[config.mk]
export PLATFORM = ihp-sg13g2
export DESIGN_NAME = count_sequencer
export DESIGN_NICKNAME = d
export VERILOG_FILES = /design/src/rtl/count_seq_pkg.sv /design/src/rtl/count_seq_core.sv /design/src/rtl/count_sequencer.sv
export SDC_FILE = /design/constraint.sdc
export NUM_CORES = 1
export LEC_CHECK = 0
export ABC_CLOCK_PERIOD_IN_PS = 1200
export BUFFER_PORTS_ARGS = -buffer_cell sg13g2_buf_2
export CORE_AREA = 18 18 81 84
export CTS_BUF_LIST = sg13g2_buf_8
export DETAILED_ROUTE_END_ITERATION = 10
export DIE_AREA = 0 0 99 102
export SYNTH_ARGS = -nofsm -noshare
export SYNTH_HDL_FRONTEND = slang
export SYNTH_SLANG_ARGS = --single-unit
export TNS_END_PERCENT = 50
[constraint.sdc]
create_clock -name clock -period 1.2 [get_ports clock]
set_clock_uncertainty 0.1 [all_clocks]
set_input_delay 0 -clock clock [delete_from_list [all_inputs] [get_ports clock]]
set_output_delay 0 -clock clock [all_outputs]
set_load 0.01 [all_outputs]
[src/rtl/count_seq_pkg.sv]
// Shared types and constants for the count_sequencer interval timer.
// Holds the controller state encoding and the latched mode encoding.
package count_seq_pkg;

   typedef enum logic {
      ST_IDLE = 1'b0,
      ST_RUN  = 1'b1
   } state_t;

   localparam logic MODE_ONESHOT  = 1'b0;
   localparam logic MODE_PERIODIC = 1'b1;

   // True when a latched mode stops the timer after its first terminal count.
   function automatic logic is_oneshot(input logic mode_val);
      return mode_val == MODE_ONESHOT;
   endfunction

endpackage

[src/rtl/count_seq_core.sv]
// WIDTH-bit up-counter datapath for count_sequencer: counts up to period_q, then
// returns to zero; terminal is a combinational flag for count == period_q.
module count_seq_core #(
   parameter int WIDTH = 4
) (
   input  logic             clock,
   input  logic             reset,
   input  logic             clear,
   input  logic             enable,
   input  logic [WIDTH-1:0] period_q,
   output logic [WIDTH-1:0] count,
   output logic             terminal
);

   logic [WIDTH-1:0] count_q;
   logic [WIDTH-1:0] count_d;

   assign terminal = (count_q == period_q);
   assign count    = count_q;

   // Wrap happens only through the terminal compare, so P = 2^WIDTH-1 never overflows.
   always_comb begin
      count_d = count_q;
      if (clear) begin
         count_d = '0;
      end else if (enable) begin
         if (terminal) begin
            count_d = '0;
         end else begin
            count_d = count_q + 1'b1;
         end
      end
   end

   always_ff @(posedge clock) begin
      if (reset) begin
         count_q <= '0;
      end else begin
         count_q <= count_d;
      end
   end

endmodule

[src/rtl/count_sequencer.sv]
// Programmable interval timer controller around count_seq_core: start/stop/hold
// commands, one-shot or periodic tick, done and err pulses. Optional prescaler
// enabled by defining COUNT_SEQ_PRESCALE_EN.
module count_sequencer
   import count_seq_pkg::*;
#(
   parameter int WIDTH = 4
`ifdef COUNT_SEQ_PRESCALE_EN
   , parameter int PRESCALE_W = 4
`endif
) (
   input  logic                  clock,
   input  logic                  reset,
   input  logic                  start,
   input  logic                  stop,
   input  logic                  hold,
   input  logic                  mode,
   input  logic [WIDTH-1:0]      period,
`ifdef COUNT_SEQ_PRESCALE_EN
   input  logic [PRESCALE_W-1:0] prescale,
`endif
   output logic [WIDTH-1:0]      count,
   output logic                  busy,
   output logic                  tick,
   output logic                  done,
   output logic                  err
);

   state_t           state_q, state_d;
   logic [WIDTH-1:0] period_q, period_d;
   logic             mode_q, mode_d;
   logic             busy_q, busy_d;
   logic             tick_q, tick_d;
   logic             done_q, done_d;
   logic             err_q, err_d;

   logic             latch_cfg;
   logic             core_clear;
   logic             run_step;
   logic             advance;
   logic             core_enable;
   logic             terminal;

   assign latch_cfg   = !stop && start && (period != '0);
   assign core_enable = run_step && advance;

   // Command priority: stop, then start, then hold, then counting.
   always_comb begin
      state_d    = state_q;
      period_d   = period_q;
      mode_d     = mode_q;
      tick_d     = 1'b0;
      done_d     = 1'b0;
      err_d      = 1'b0;
      core_clear = 1'b0;
      run_step   = 1'b0;

      if (stop) begin
         if (state_q == ST_RUN) begin
            state_d    = ST_IDLE;
            core_clear = 1'b1;
         end
      end else if (start) begin
         core_clear = 1'b1;
         if (latch_cfg) begin
            period_d = period;
            mode_d   = mode;
            state_d  = ST_RUN;
         end else begin
            err_d   = 1'b1;
            state_d = ST_IDLE;
         end
      end else if ((state_q == ST_RUN) && !hold) begin
         run_step = 1'b1;
         if (advance && terminal) begin
            tick_d = 1'b1;
            if (is_oneshot(mode_q)) begin
               done_d  = 1'b1;
               state_d = ST_IDLE;
            end
         end
      end

      busy_d = (state_d == ST_RUN);
   end

   always_ff @(posedge clock) begin
      if (reset) begin
         state_q  <= ST_IDLE;
         period_q <= '0;
         mode_q   <= MODE_ONESHOT;
         busy_q   <= 1'b0;
         tick_q   <= 1'b0;
         done_q   <= 1'b0;
         err_q    <= 1'b0;
      end else begin
         state_q  <= state_d;
         period_q <= period_d;
         mode_q   <= mode_d;
         busy_q   <= busy_d;
         tick_q   <= tick_d;
         done_q   <= done_d;
         err_q    <= err_d;
      end
   end

`ifdef COUNT_SEQ_PRESCALE_EN
   logic [PRESCALE_W-1:0] prescale_q, prescale_d;
   logic [PRESCALE_W-1:0] presc_cnt_q, presc_cnt_d;

   assign advance = (presc_cnt_q == prescale_q);

   // The prescaler only moves on RUN cycles that are not held.
   always_comb begin
      prescale_d  = prescale_q;
      presc_cnt_d = presc_cnt_q;
      if (latch_cfg) begin
         prescale_d = prescale;
      end
      if (core_clear) begin
         presc_cnt_d = '0;
      end else if (run_step) begin
         presc_cnt_d = advance ? '0 : presc_cnt_q + 1'b1;
      end
   end

   always_ff @(posedge clock) begin
      if (reset) begin
         prescale_q  <= '0;
         presc_cnt_q <= '0;
      end else begin
         prescale_q  <= prescale_d;
         presc_cnt_q <= presc_cnt_d;
      end
   end
`else
   assign advance = 1'b1;
`endif

   count_seq_core #(
      .WIDTH (WIDTH)
   ) u_core (
      .clock    (clock),
      .reset    (reset),
      .clear    (core_clear),
      .enable   (core_enable),
      .period_q (period_q),
      .count    (count),
      .terminal (terminal)
   );

   assign busy = busy_q;
   assign tick = tick_q;
   assign done = done_q;
   assign err  = err_q;

endmodule

* After elaboration in Yosys (flattened, before gate mapping)
Cells that the tools add are included.
** Word-level totals
- Register bits after elaboration :: 13
- Logic and storage cells :: 44
- Output and inout bits :: 8
- Input port bits :: 10
** Cells by class
- Muxes and demuxes :: 15
- Add/sub/neg operators :: 1
- Bitwise gates (word level) :: 4
- Reduce and logical (&&, ||, !) cells :: 15
- Eq/ne operators :: 2
** Operators with widths (number)
- 2-to-1 mux 1 bit :: 14
- AND reduction 3 bit :: 2
- OR reduction 5 bit :: 1
- adder 4 x 1 -> 4 bit (second input constant) :: 1
- equality test 4 bit :: 1
- 2-to-1 mux 4 bit :: 1
- inverter 1 bit :: 4
- nonzero test 2 bit :: 2
- nonzero test 4 bit :: 1
- OR reduction 2 bit :: 2
- OR reduction 4 bit :: 1
- logical AND 1 bit :: 3
- OR reduction 3 bit :: 1
- zero test 1 bit :: 2
- inequality test 2 bit (second input constant) :: 1

* Logic depth before layout (Yosys ltp)
Gate-level depths: netlist of run 1.
- Word-level depth :: 5
- Mapped depth :: 5

* Cells and area by module
Synthesis of run 1 repeated with hierarchy kept, for this count alone.
** Unflattened totals
- Cell total of the unflattened synthesis :: 69
- Area total of the unflattened synthesis :: 1206.6 um^2
** Modules (own cells, without submodules)
- count_sequencer :: instances 1, area each 754.8 um^2, cells an instance 41
- count_seq_core :: instances 1, area each 451.8 um^2, cells an instance 28

* Worst setup path before layout of run 1
Ideal clock, no wire load.
- Path kind :: register to register
- From :: register u_core.count_q[1], in the netlist u_core.count[1]
- To :: register u_core.count_q[0], in the netlist u_core.count[0]
- Required time :: 0.974 ns
- Cell stages (with the launch flop) :: 5
- Period minus slack after synthesis :: 0.966 ns
- Path slack :: 0.234 ns
- Arrival :: 0.740 ns
- Library setup time :: 0.126 ns
- Path through :: dfrbpq_1 > xnor2_1 > nand4_1 > o21ai_1 > nor2_1
** Between the ends
- Longest elaborated chain between the ends :: 2
** RTL lines
- from (decl) :: line count_seq_core.sv:15 : logic [WIDTH-1:0] count_q;
- from (signal assigned) :: line count_seq_core.sv:39 : count_q <= count_d;
- equality test 4 bit :: line count_seq_core.sv:18 : assign terminal = (count_q == period_q);
- 2-to-1 mux 4 bit :: line count_seq_core.sv:27 : if (terminal) begin
Every way passes these cells.
A chain may end at the register's enable or synchronous reset.

* Worst setup path after layout of run 1
- From :: input stop
- To :: register busy_q, in the netlist busy
** Between the ends
- Longest elaborated chain between the ends :: 5
- Elaborated cells between the ends (all ways) :: 6
- Those cells by class :: mux: 2; reduce/logical: 4
** RTL lines
- from (decl) :: line count_sequencer.sv:15 : input logic stop,
- zero test 1 bit :: line count_sequencer.sv:44 : assign latch_cfg = !stop && start && (period != '0);
- logical AND 1 bit (2 in a row) :: line count_sequencer.sv:44
- 2-to-1 mux 1 bit :: line count_sequencer.sv:65 : if (latch_cfg) begin
- 2-to-1 mux 1 bit :: line count_sequencer.sv:63 : end else if (start) begin
- to (signal assigned) :: line count_sequencer.sv:100 : busy_q <= busy_d;
- to (decl) :: line count_sequencer.sv:32 : logic busy_q, busy_d;
Parallel ways exist; a longest one is shown, timed or not.

==> Flow_metrics.wiki, run 1 <==
{| class="wikitable"
! Metric !! Value
|-
| Wire length of the first global-routing pass || between 3 and 4 mm
|-
| Top Ports || 18
|-
| Die span in x || ~99 µm
|-
| Setup tns final || 0 ns
|-
| Power Dens Cells || about 600 mW/mm²
|-
| Clock transition at the register clock pins on the worst setup and hold paths after CTS || about 0.030 ns
|-
| Area Overhead vs Synth || 40.78%
|-
| Synth Area per Inst || about 18 µm²
|-
| Data arrival time at the worst-slack endpoint || 1.00 ns
|-
| Switch Pwr || 0.1356 mW
|-
| Setup-violating endpoint count in the final report || 0
|-
| Status || finished clean
|-
| Dominant cells by area after synthesis || dfrbpq_1 (57%), nor2_1 (6.5%), xnor2_1 (5.2%), xor2_1 (5.2%), nand2_1 (3.2%)
|-
| Share of power burned in registers || 63.0%
|-
| Pin count of the biggest net entering global routing || 9
|-
| Detailed-route wire length per cell || roughly 19 µm
|-
| Count of buffers inserted at the top-level ports || 17
|-
| Total global routing track utilization || 3.139%
|-
| Number of antenna violations at the first check in global routing || 0
|-
| Part of the power in combinational logic || 6.7%
|-
| Total internal power || 0.8184 mW
|-
| Clock Tree Root || buf_8
|-
| CTS buffer count || 3
|-
| Post-DP HPWL || 1.597 mm
|-
| Warning count from the yosys run || 1
|-
| Class of the worst hold path || input pin to flop
|-
| Syn Std Cell Area || 0.001121 mm²
|-
| Number of inserted filler cells in the final layout || between 200 and 300
|-
| Total Power || approximately 0.95 mW
|-
| Kind of end point of the critical path || flop
|-
| Highest clock rate || just under 900 MHz
|-
| Clock period minus worst slack || 1.117 ns
|-
| DIE HEIGHT || 102 µm
|-
| Area leader, netlist || dfrbpq_1
|-
| Pre-antenna DRT Iters || 3
|-
| Total gr overflow || 0
|-
| Required time of the critical path || approximately 1.1 ns
|-
| Remaining number of nets flagged by the antenna check after routing || 0
|-
| Max-slew headroom at the worst pin || approximately 94%
|-
| Vias in the first global route || 532
|-
| Period Utilization, post-route || about 93%
|-
| Clk sink count || 13
|-
| Fin nets || roughly 120
|-
| Worst setup SP type || input pin
|-
| DRC violation total after the first TritonRoute iteration || 42
|-
| Remaining routing DRC violations || 0
|-
| FP Rows || 17
|-
| VDD IR-drop max || roughly 0.0027 V
|-
| Worst-margin pin slew || ~0.16 ns
|-
| Die Footprint || a little over 0.01 mm²
|-
| Pins Over Slew Limit || 0
|-
| Switching part of the total || 14.21%
|-
| Path type of the worst setup path || input pin to flop
|-
| Antenna diode instance count || 0
|-
| Area of the multi-input gates || between 400 and 500 µm²
|-
| Clock Tree Buf Depth || 2
|-
| TritonCTS clock tree || built
|-
| Area of all sequential standard cells || ~640 µm²
|-
| Total vias in the final route || between 500 and 600
|-
| Share of synthesized area occupied by flip-flops and latches || 56.80%
|-
| Worst-Skew Late Latency || 0.13 ns
|-
| Unrepaired setup endpoints after global routing || no
|-
| Critical Path Fanout Max || 8
|-
| Number of max-cap violations || 0
|-
| Count of unique library cells instantiated by Yosys || 21
|-
| Clock power frac || roughly 30%
|-
| Number of levels the H-tree was split into || 1
|-
| Routed via count divided by cell count || 4.827
|-
| Share of final-layout standard cells stronger than drive strength 1 || 24.04%
|-
| Number of max-fanout violations in the final report || 0
|-
| Final hold violations || 0
|-
| Pleak || approximately 160 nW
|-
| Flop and latch count out of synthesis || 13
|-
| Routability cong. || 0.4953
|-
| WL final || roughly 2.0 mm
|-
| Area share of the leading cell type in the synthesized netlist || 56.80%
|-
| Starting Density || between 20% and 30%
|-
| # Taps || 0
|-
| Syn Inst Count || 62
|-
| Placeable core region || approximately 0.0040 mm²
|}
-- cell usage after synthesis --
master and number:
a22oi_1 3, nand2_1 5, xnor2_1 4, nor3_1 1
nand2b_1 1, dfrbpq_1 13, a21oi_1 3, nand4_1 3
and3_1 1, tiehi 1, or2_2 1, o21ai_1 1
inv_1 1, nor4_1 3, and2_1 1, nand3_1 1
nor2_1 10, buf_2 1, nor2b_2 2, xor2_1 4
nor2b_1 2
-- path summary, 6_finish.rpt --
| path | start | to | slack (ns) | cells after the start |
|---|---|---|---|---|
| min reg2reg | mode_q | done | 0.18 | 1 |
| max reg2reg | u_core.count[1] | u_core.count[2] | 0.18 | 5 |
| min | start | busy | 0.04 | 4 |
| max | stop | busy | 0.08 | 6 |
-- what timing repair did --
item                                    in CTS  in global routing
hold endpoints to repair                     6                  0
endpoints found under the setup margin       0                  5
gates resized for setup                      0                  1
setup buffers                                0                  1
hold buffers                                 7                  0
-- placed cells by master, fill, tap and decap left out --
master         netlist  final
buf_2                1     18
dfrbpq_1            13     13
tiehi                1     13
nor2_1              10     10
dlygate4sd3_1        0      7
nand2_1              5      5
xnor2_1              4      4
xor2_1               4      4
nand4_1              3      3
a21oi_1              3      3
a22oi_1              3      3
buf_8                0      3
nor2b_2              2      2
nor2b_1              2      2
nor4_1               3      2
inv_1                1      2
buf_1                0      2
o21ai_1              1      1
nor4_2               0      1
nand2b_1             1      1
or2_2                1      1
nor3_1               1      1
and3_1               1      1
and2_1               1      1
nand3_1              1      1
-- worst max-delay path, stage by stage --
cell           delay, ns
dlygate4sd3_1       0.36
buf_2               0.09
nor2b_2             0.14
nor2b_1             0.20
nor2_1              0.06
nor4_1              0.14
-- flip-flops by register name, summed over array words and instances (netlist names) --
register and count:
period_q 4, mode_q 1, busy 1, u_core.count 4, done 1, tick 1, err 1
-- logic make-up after synthesis --
logic type                share of synthesized area [%]
xor gates and xnor gates                          10.36
buffers and inverters                             1.295
DFF                                               56.80
AOI/OAI and AO/OA                                 6.139
other                                            0.6473
and+or+nand+nor                                   24.76
-- stage by stage --
stage	utilization [%]	setup WS [ns]	area (µm²)	std cells	hold WS [ns]
2_1_floorplan	-	0.2340	1208	74	-0.03927
3_3_place_gp	34.12	0.1446	1368	92	0.06649
3_5_place_dp	34.12	0.1289	1368	92	0.06562
4_1_cts	38.87	0.06300	1559	103	0.03449
5_1_grt	39.37	0.0005781	1579	104	0.04230
6_report	39.37	0.08275	1579	104	0.04247
-- power by group through the flow --
stage,Sequential (mW),Combinational [mW],Clock [mW]
2_1_floorplan,0.606,0.0290,0
3_3_place_gp,0.606,0.0469,0
3_5_place_dp,0.607,0.0472,0
4_1_cts,0.601,0.0609,0.300
5_1_grt,0.601,0.0712,0.321
6_report,0.601,0.0641,0.289
-- metal layers --
metal	wire (µm)	track usage, %	share of wire [%]	vias up
Metal1	-	-	-	292
Metal2	1049	7.757	53	208
Metal3	909	5.054	46	2
Metal4	19	0	0.96	0
Metal5	0	0	0	-
-- final cells by class --
| type | count | area share (%) |
|---|---|---|
| Clock buffer | 3 | 4.483 |
| Clock inverter | 1 | 0.3448 |
| Inverter | 1 | 0.3448 |
| Multi-Input combinational cell | 46 | 30.00 |
| Sequential cell | 13 | 40.34 |
| Tie cell | 13 | 5.977 |
| Timing Repair Buffer | 27 | 18.51 |
Power figures use the tool's default switching activity.
==> inputs of run 2 (changes only) <==
CELL_PAD_IN_SITES_DETAIL_PLACEMENT = 1   (was default)
CELL_PAD_IN_SITES_GLOBAL_PLACEMENT = 2   (was default)
PLACE_DENSITY_LB_ADDON = 0.1   (was default)
==> run 2 against run 1 <==
  * The flow now finishes with violations (hold timing)
  * Core utilization is 0.32 points lower
  * Clock-buffer cell count stayed put
  * Non-clock buffer count stayed put
  * Critical path type unchanged
  * Largest cell class unchanged
==> Flow_metrics.wiki, run 2 (same netlist as run 1, synthesis figures left out) <==
{| class="wikitable"
! Metric !! Value
|-
| Status || finished, violations left
|-
| Violated checks || hold timing
|-
| # Taps || 0
|-
| Pre-antenna DRT Iters || 4
|-
| Routability cong. || ~0.45
|-
| Hold slack final || -0.001571 ns
|-
| Class of the worst hold path || input pin to flop
|-
| Total global routing track utilization || 3.212%
|-
| Most frequent standard cell in the layout excluding fill and tap cells || buf_2
|-
| Wire length of the first global-routing pass || roughly 3.4 mm
|-
| Number of max-fanout violations in the final report || 0
|-
| Number of max-cap violations || 0
|-
| Commonest cells after routing, fill and taps aside || buf_2 (17), dfrbpq_1 (13), tiehi (13)
|-
| Max-slew headroom at the worst pin || between 90 and 100%
|-
| Fin nets || 115
|-
| Clock period minus worst slack || 1.087 ns
|-
| DRC violation total after the first TritonRoute iteration || 16
|-
| Total gr overflow || 0
|-
| Startpoint of the most critical register-to-register path || u_core.count[2]
|-
| WL final || just over 2 mm
|-
| Top Ports || 18
|-
| Highest clock rate || 920.4 MHz
|-
| VDD IR-drop max || between 0.003 and 0.004 V
|-
| Vias in the first global route || ~530
|-
| Routed via count divided by cell count || 4.846
|-
| Kind of end point of the critical path || flop
|-
| Number of levels the H-tree was split into || 1
|-
| Starting Density || 27.96%
|-
| Number of antenna violations at the first check in global routing || 0
|-
| Remaining number of nets flagged by the antenna check after routing || 0
|-
| Data arrival time at the worst-slack endpoint || 1.00 ns
|-
| Reg-to-reg setup timing slack || 0.14 ns
|-
| Setup tns final || 0 ns
|-
| Power Dens Cells || 609.7 mW/mm²
|-
| Terminating pin of the worst hold path || err
|-
| Total vias in the final route || 504
|-
| DIE HEIGHT || 102 µm
|-
| Path type of the worst setup path || input pin to flop
|-
| Count of cells along the worst register-to-register path || 4
|-
| Total Power || 0.9546 mW
|-
| Pins Over Slew Limit || 0
|-
| Final hold violations || 1
|-
| TritonCTS clock tree || built
|-
| Worst setup SP type || input pin
|-
| Pin count of the biggest net entering global routing || 9
|-
| Launch instance of the worst min-delay path || period[3]
|-
| CTS buffer count || 3
|-
| Clock transition at the register clock pins on the worst setup and hold paths after CTS || 0.03 ns
|-
| Post-DP HPWL || approximately 1.7 mm
|-
| Unrepaired setup endpoints after global routing || no
|-
| Clock Tree Buf Depth || 2
|-
| Area Overhead vs Synth || 39.64%
|-
| Worst-Skew Late Latency || around 0.13 ns
|-
| Count of buffers inserted at the top-level ports || 17
|-
| Remaining routing DRC violations || 0
|-
| Die Footprint || roughly 0.010 mm²
|-
| Period Utilization, post-route || about nine tenths
|-
| Setup-violating endpoint count in the final report || 0
|-
| Critical Path Fanout Max || 5
|-
| Detailed-route wire length per cell || between 15 and 20 µm
|-
| Required time of the critical path || around 1.1 ns
|-
| Pleak || between 150 and 200 nW
|-
| Antenna diode instance count || 0
|-
| Endpoint of the lowest-slack register-to-register path || u_core.count[2]
|-
| Worst hold path stage count || 3
|-
| FP Rows || 17
|-
| Die span in x || roughly 100 µm
|-
| Worst-margin pin slew || about 0.23 ns
|-
| Placeable core region || 0.004010 mm²
|-
| Clock Tree Root || buf_8
|-
| Share of final-layout standard cells stronger than drive strength 1 || approximately 22%
|-
| Clk sink count || 13
|}
-- run 2: cell count changes in the layout (fill, tap and decap cells not counted) --
| cell | delta |
|---|---|
| buf_1 | +1 |
| buf_2 | -1 |
| nor4_1 | +1 |
| nor4_2 | -1 |
-- run 2: worst max-delay path, stage by stage --
cell	delay (ns)
buf_2	0.06
nor4_1	0.24
nand2b_1	0.19
nand2_1	0.07
a21oi_1	0.08
dlygate4sd3_1	0.37
-- run 2: metrics by stage --
step	instance area [µm²]	instances	setup WS [ns]	util (%)
CTS	1566	104	0.1105	39.05
finish	1566	104	0.1135	39.05
floorplan	1208	74	0.2340	-
global placement	1375	93	0.1636	34.30
detailed placement	1375	93	0.1251	34.30
global route	1566	104	0.02165	39.05
-- run 2: layout make-up --
type | count | area, µm²
clock buffers | 3 | 70.76
clock inverters | 1 | 5.443
inverters | 1 | 5.443
multi-input cells | 46 | 462.7
flip-flops and latches | 13 | 636.9
repair buffers | 27 | 290.3
fillers | 296 | 2444
tie cells | 13 | 94.35
-- run 2: report_power, final --
part,internal [mW],switching (mW)
clock,0.187,0.105
combinational,0.0325,0.0290
sequential,0.597,0.00367
total,0.817,0.138
-- run 2: timing repair --
action | in CTS | in global routing
hold buffers | 7 | 0
gates resized for setup | 0 | 0
setup buffers | 0 | 0
endpoints found under the hold margin | 8 | 0
-- run 2: worst max path at each step --
stage               depth (start not counted)              end            start  slack, ns
finish                                      6           mode_q        period[2]       0.11
global route                                6           mode_q        period[2]       0.02
CTS                                         6           mode_q        period[2]       0.11
detailed placement                          4  u_core.count[2]  u_core.count[2]       0.13
global placement                            4  u_core.count[3]  u_core.count[3]       0.16
floorplan                                   4  u_core.count[0]  u_core.count[1]       0.23
-- run 2: layer usage --
layer | routed length, µm | part of all wire, % | GRT usage (%) | up-vias
Metal5 | 0 | 0 | 0 | -
Metal4 | 40 | 1.9 | 0 | 0
Metal3 | 899 | 44 | 4.757 | 7
Metal2 | 1123 | 54 | 8.463 | 206
Metal1 | - | - | - | 291
==> inputs of run 3 (changes only) <==
ABC_CLOCK_PERIOD_IN_PS = 970   (was 1200)
clock period = 0.97 ns   (was 1.2 ns; I/O delays follow)
==> run 3 against run 2 <==
  * Worst hold slack improved by 0.0074 ns
  * Final area rose by 12%
  * Non-clock buffer count rose by 17
  * Via count rose by 16%
  * First-iteration DRC count rose to 2.7 times the previous value
  * Global-route usage rose by 0.51 points
  * Combinational power rose by 59%
  * The flow finishes with violations (setup timing)
  * Clock-buffer cell count did not move
  * Largest power group unchanged
  * Sequential share of layout area fell by 3.6 points
  * Die area did not move
  * Routed wire length rose by 20%
==> Flow_metrics.wiki, run 3 (same netlist as run 1, synthesis figures left out) <==
{| class="wikitable"
! Metric !! Value
|-
| Switch Pwr || 0.1801 mW
|-
| Cell occurring most often along the worst timing path || buf_2
|-
| Clock Tree Root || buf_8
|-
| Pre-antenna DRT Iters || 4
|-
| Violated checks || setup timing
|-
| Detailed-route wire length per cell || 20.39 µm
|-
| Fin nets || ~130
|-
| Kind of end point of the critical path || flop
|-
| Pins Over Slew Limit || 0
|-
| Total vias in the final route || roughly 590
|-
| Class of the worst hold path || input pin to flop
|-
| VDD IR-drop max || roughly 0.0039 V
|-
| Place WS || -0.07423 ns
|-
| Clock period minus worst slack || a little under 1 ns
|-
| Total Power || around 1.2 mW
|-
| Number of max-cap violations || 0
|-
| FP Rows || 17
|-
| Clock transition at the register clock pins on the worst setup and hold paths after CTS || about 0.030 ns
|-
| Commonest cells after routing, fill and taps aside || buf_2 (21), buf_1 (15), tiehi (13)
|-
| Total gr overflow || 0
|-
| Area Overhead vs Synth || 55.99%
|-
| Top Ports || 18
|-
| Remaining routing DRC violations || 0
|-
| Required time of the critical path || 0.88 ns
|-
| Max-slew headroom at the worst pin || about 89%
|-
| Clk sink count || 13
|-
| Routed via count divided by cell count || slightly below 5
|-
| Number of max-fanout violations in the final report || 0
|-
| Placed standard-cell area || between 0.001 and 0.0015 mm²
|-
| Worst-Skew Late Latency || around 0.13 ns
|-
| Pleak || between 100 and 150 nW
|-
| Pin count of the biggest net entering global routing || 8
|-
| Worst-margin pin slew || between 0.2 and 0.3 ns
|-
| Share of power burned in registers || between 60 and 70%
|-
| Vias in the first global route || roughly 620
|-
| # Taps || 0
|-
| Area of all placed cells without fillers || 0.001749 mm²
|-
| Path type of the worst setup path || flop to flop
|-
| Die span in x || roughly 100 µm
|-
| Worst Path Buf+Inv || 2
|-
| Data arrival time at the worst-slack endpoint || ~0.9 ns
|-
| TritonCTS clock tree || built
|-
| Total internal power || between 1 and 1.5 mW
|-
| Most frequent standard cell in the layout excluding fill and tap cells || buf_2
|-
| Die Footprint || roughly 0.010 mm²
|-
| Worst setup SP type || flop
|-
| Number of levels the H-tree was split into || 1
|-
| Final hold violations || 0
|-
| Number of antenna violations at the first check in global routing || 0
|-
| Setup-violating endpoint count in the final report || 4
|-
| Clock Tree Buf Depth || 2
|-
| Worst path max stage delay || about 0.18 ns
|-
| DIE HEIGHT || slightly above 100 µm
|-
| Kind of cell with the highest combined delay on the critical path || buffers and inverters
|-
| Wire length of the first global-routing pass || roughly 4 mm
|-
| Period Utilization, post-route || 101.3%
|-
| Status || finished, violations left
|-
| Post-DP HPWL || roughly 1.8 mm
|-
| DRC violation total after the first TritonRoute iteration || 43
|-
| Slowest stage cell on the critical path || dfrbpq_1
|-
| Total global routing track utilization || approximately 3.7%
|-
| Starting Density || ~28%
|-
| Unrepaired setup endpoints after global routing || yes
|-
| Critical Path Fanout Max || 4
|-
| Clock power frac || a little under a third
|-
| CTS buffer count || 3
|-
| Share of final-layout standard cells stronger than drive strength 1 || a little under a third
|-
| Antenna diode instance count || 0
|-
| WL final || about 2.5 mm
|-
| Count of buffers inserted at the top-level ports || 17
|-
| Min setup slack post-route || -0.01272 ns
|-
| Remaining number of nets flagged by the antenna check after routing || 0
|-
| Power Dens Cells || 689.7 mW/mm²
|-
| Routability cong. || about 0.46
|-
| Worst path cell trace || xnor2_1 -> nand4_1 -> buf_2 -> o21ai_1 -> buf_2 -> nor2_1
|-
| Switching part of the total || 14.93%
|-
| Part of the power in combinational logic || a little over 8%
|-
| Placeable core region || about 0.004 mm²
|-
| Highest clock rate || 1018 MHz
|-
| Post-route core utilization || 43.62%
|}
[run 3: cell count changes in the layout (fill, tap and decap cells not counted), sizes merged]
cell / before / now
buf: 23 / 39
dlygate4sd3: 7 / 8
[run 3: worst reg2reg max path: cells and delay by family (launching register included)]
family / cells / stage delay [ns]
AO/OA/AOI/OAI: 1 / 0.08
XOR/XNOR: 1 / 0.10
buffers and inverters: 2 / 0.22
flip-flops: 1 / 0.18
AND/OR/NAND/NOR: 2 / 0.19
[run 3: worst paths after layout]
path | cells past startpoint | endpoint | start | slack (ns)
setup / recovery | 6 | u_core.count[3] | period_q[0] | -0.01
hold / removal | 3 | err | period[3] | 0.006
setup reg to reg | 6 | u_core.count[3] | period_q[0] | -0.01
hold reg to reg | 1 | done | mode_q | 0.20
[run 3: metrics by stage]
step,hold WS [ns],cells,TNS [ns]
3_5_place_dp,0.06093,103,-0.2935
2_1_floorplan,-0.03927,74,0
3_3_place_gp,0.05803,103,-0.06576
6_report,0.005788,121,-0.03537
4_1_cts,-0.0008019,118,-0.1299
5_1_grt,0.01007,121,-0.4949
[run 3: layout make-up]
| cell class | instances | area [µm²] |
|---|---|---|
| clock inverter | 1 | 5.443 |
| inverter | 1 | 5.443 |
| clock buffer | 3 | 70.76 |
| multi-input combinational | 46 | 495.3 |
| sequential | 13 | 647.7 |
| timing repair buffer | 44 | 430.0 |
| tie | 13 | 94.35 |
| fill | 304 | 2261 |
[run 3: power by group through the flow]
stage,clock [mW],sequential [mW],combinational (mW)
after detailed placement,0,0.750,0.0658
after global routing,0.396,0.747,0.108
after CTS,0.372,0.745,0.0886
after global placement,0,0.750,0.0647
after floorplan,0,0.749,0.0359
final,0.362,0.746,0.0978
[run 3: timing repair]
action / 4_1_cts / 5_1_grt
hold buffers: 8 / 0
hold endpoints to repair: 8 / 0
gates resized for setup: 7 / 6
pin swaps: 7 / 7
setup endpoints to repair: 6 / 7
setup buffers: 3 / 3
[run 3: routing by layer]
| metal | vias up | routed length (µm) | global-route usage (%) |
|---|---|---|---|
| Metal5 | - | 0 | 0 |
| Metal4 | 0 | 25 | 0 |
| Metal3 | 10 | 996 | 5.574 |
| Metal2 | 251 | 1445 | 9.732 |
| Metal1 | 326 | - | - |
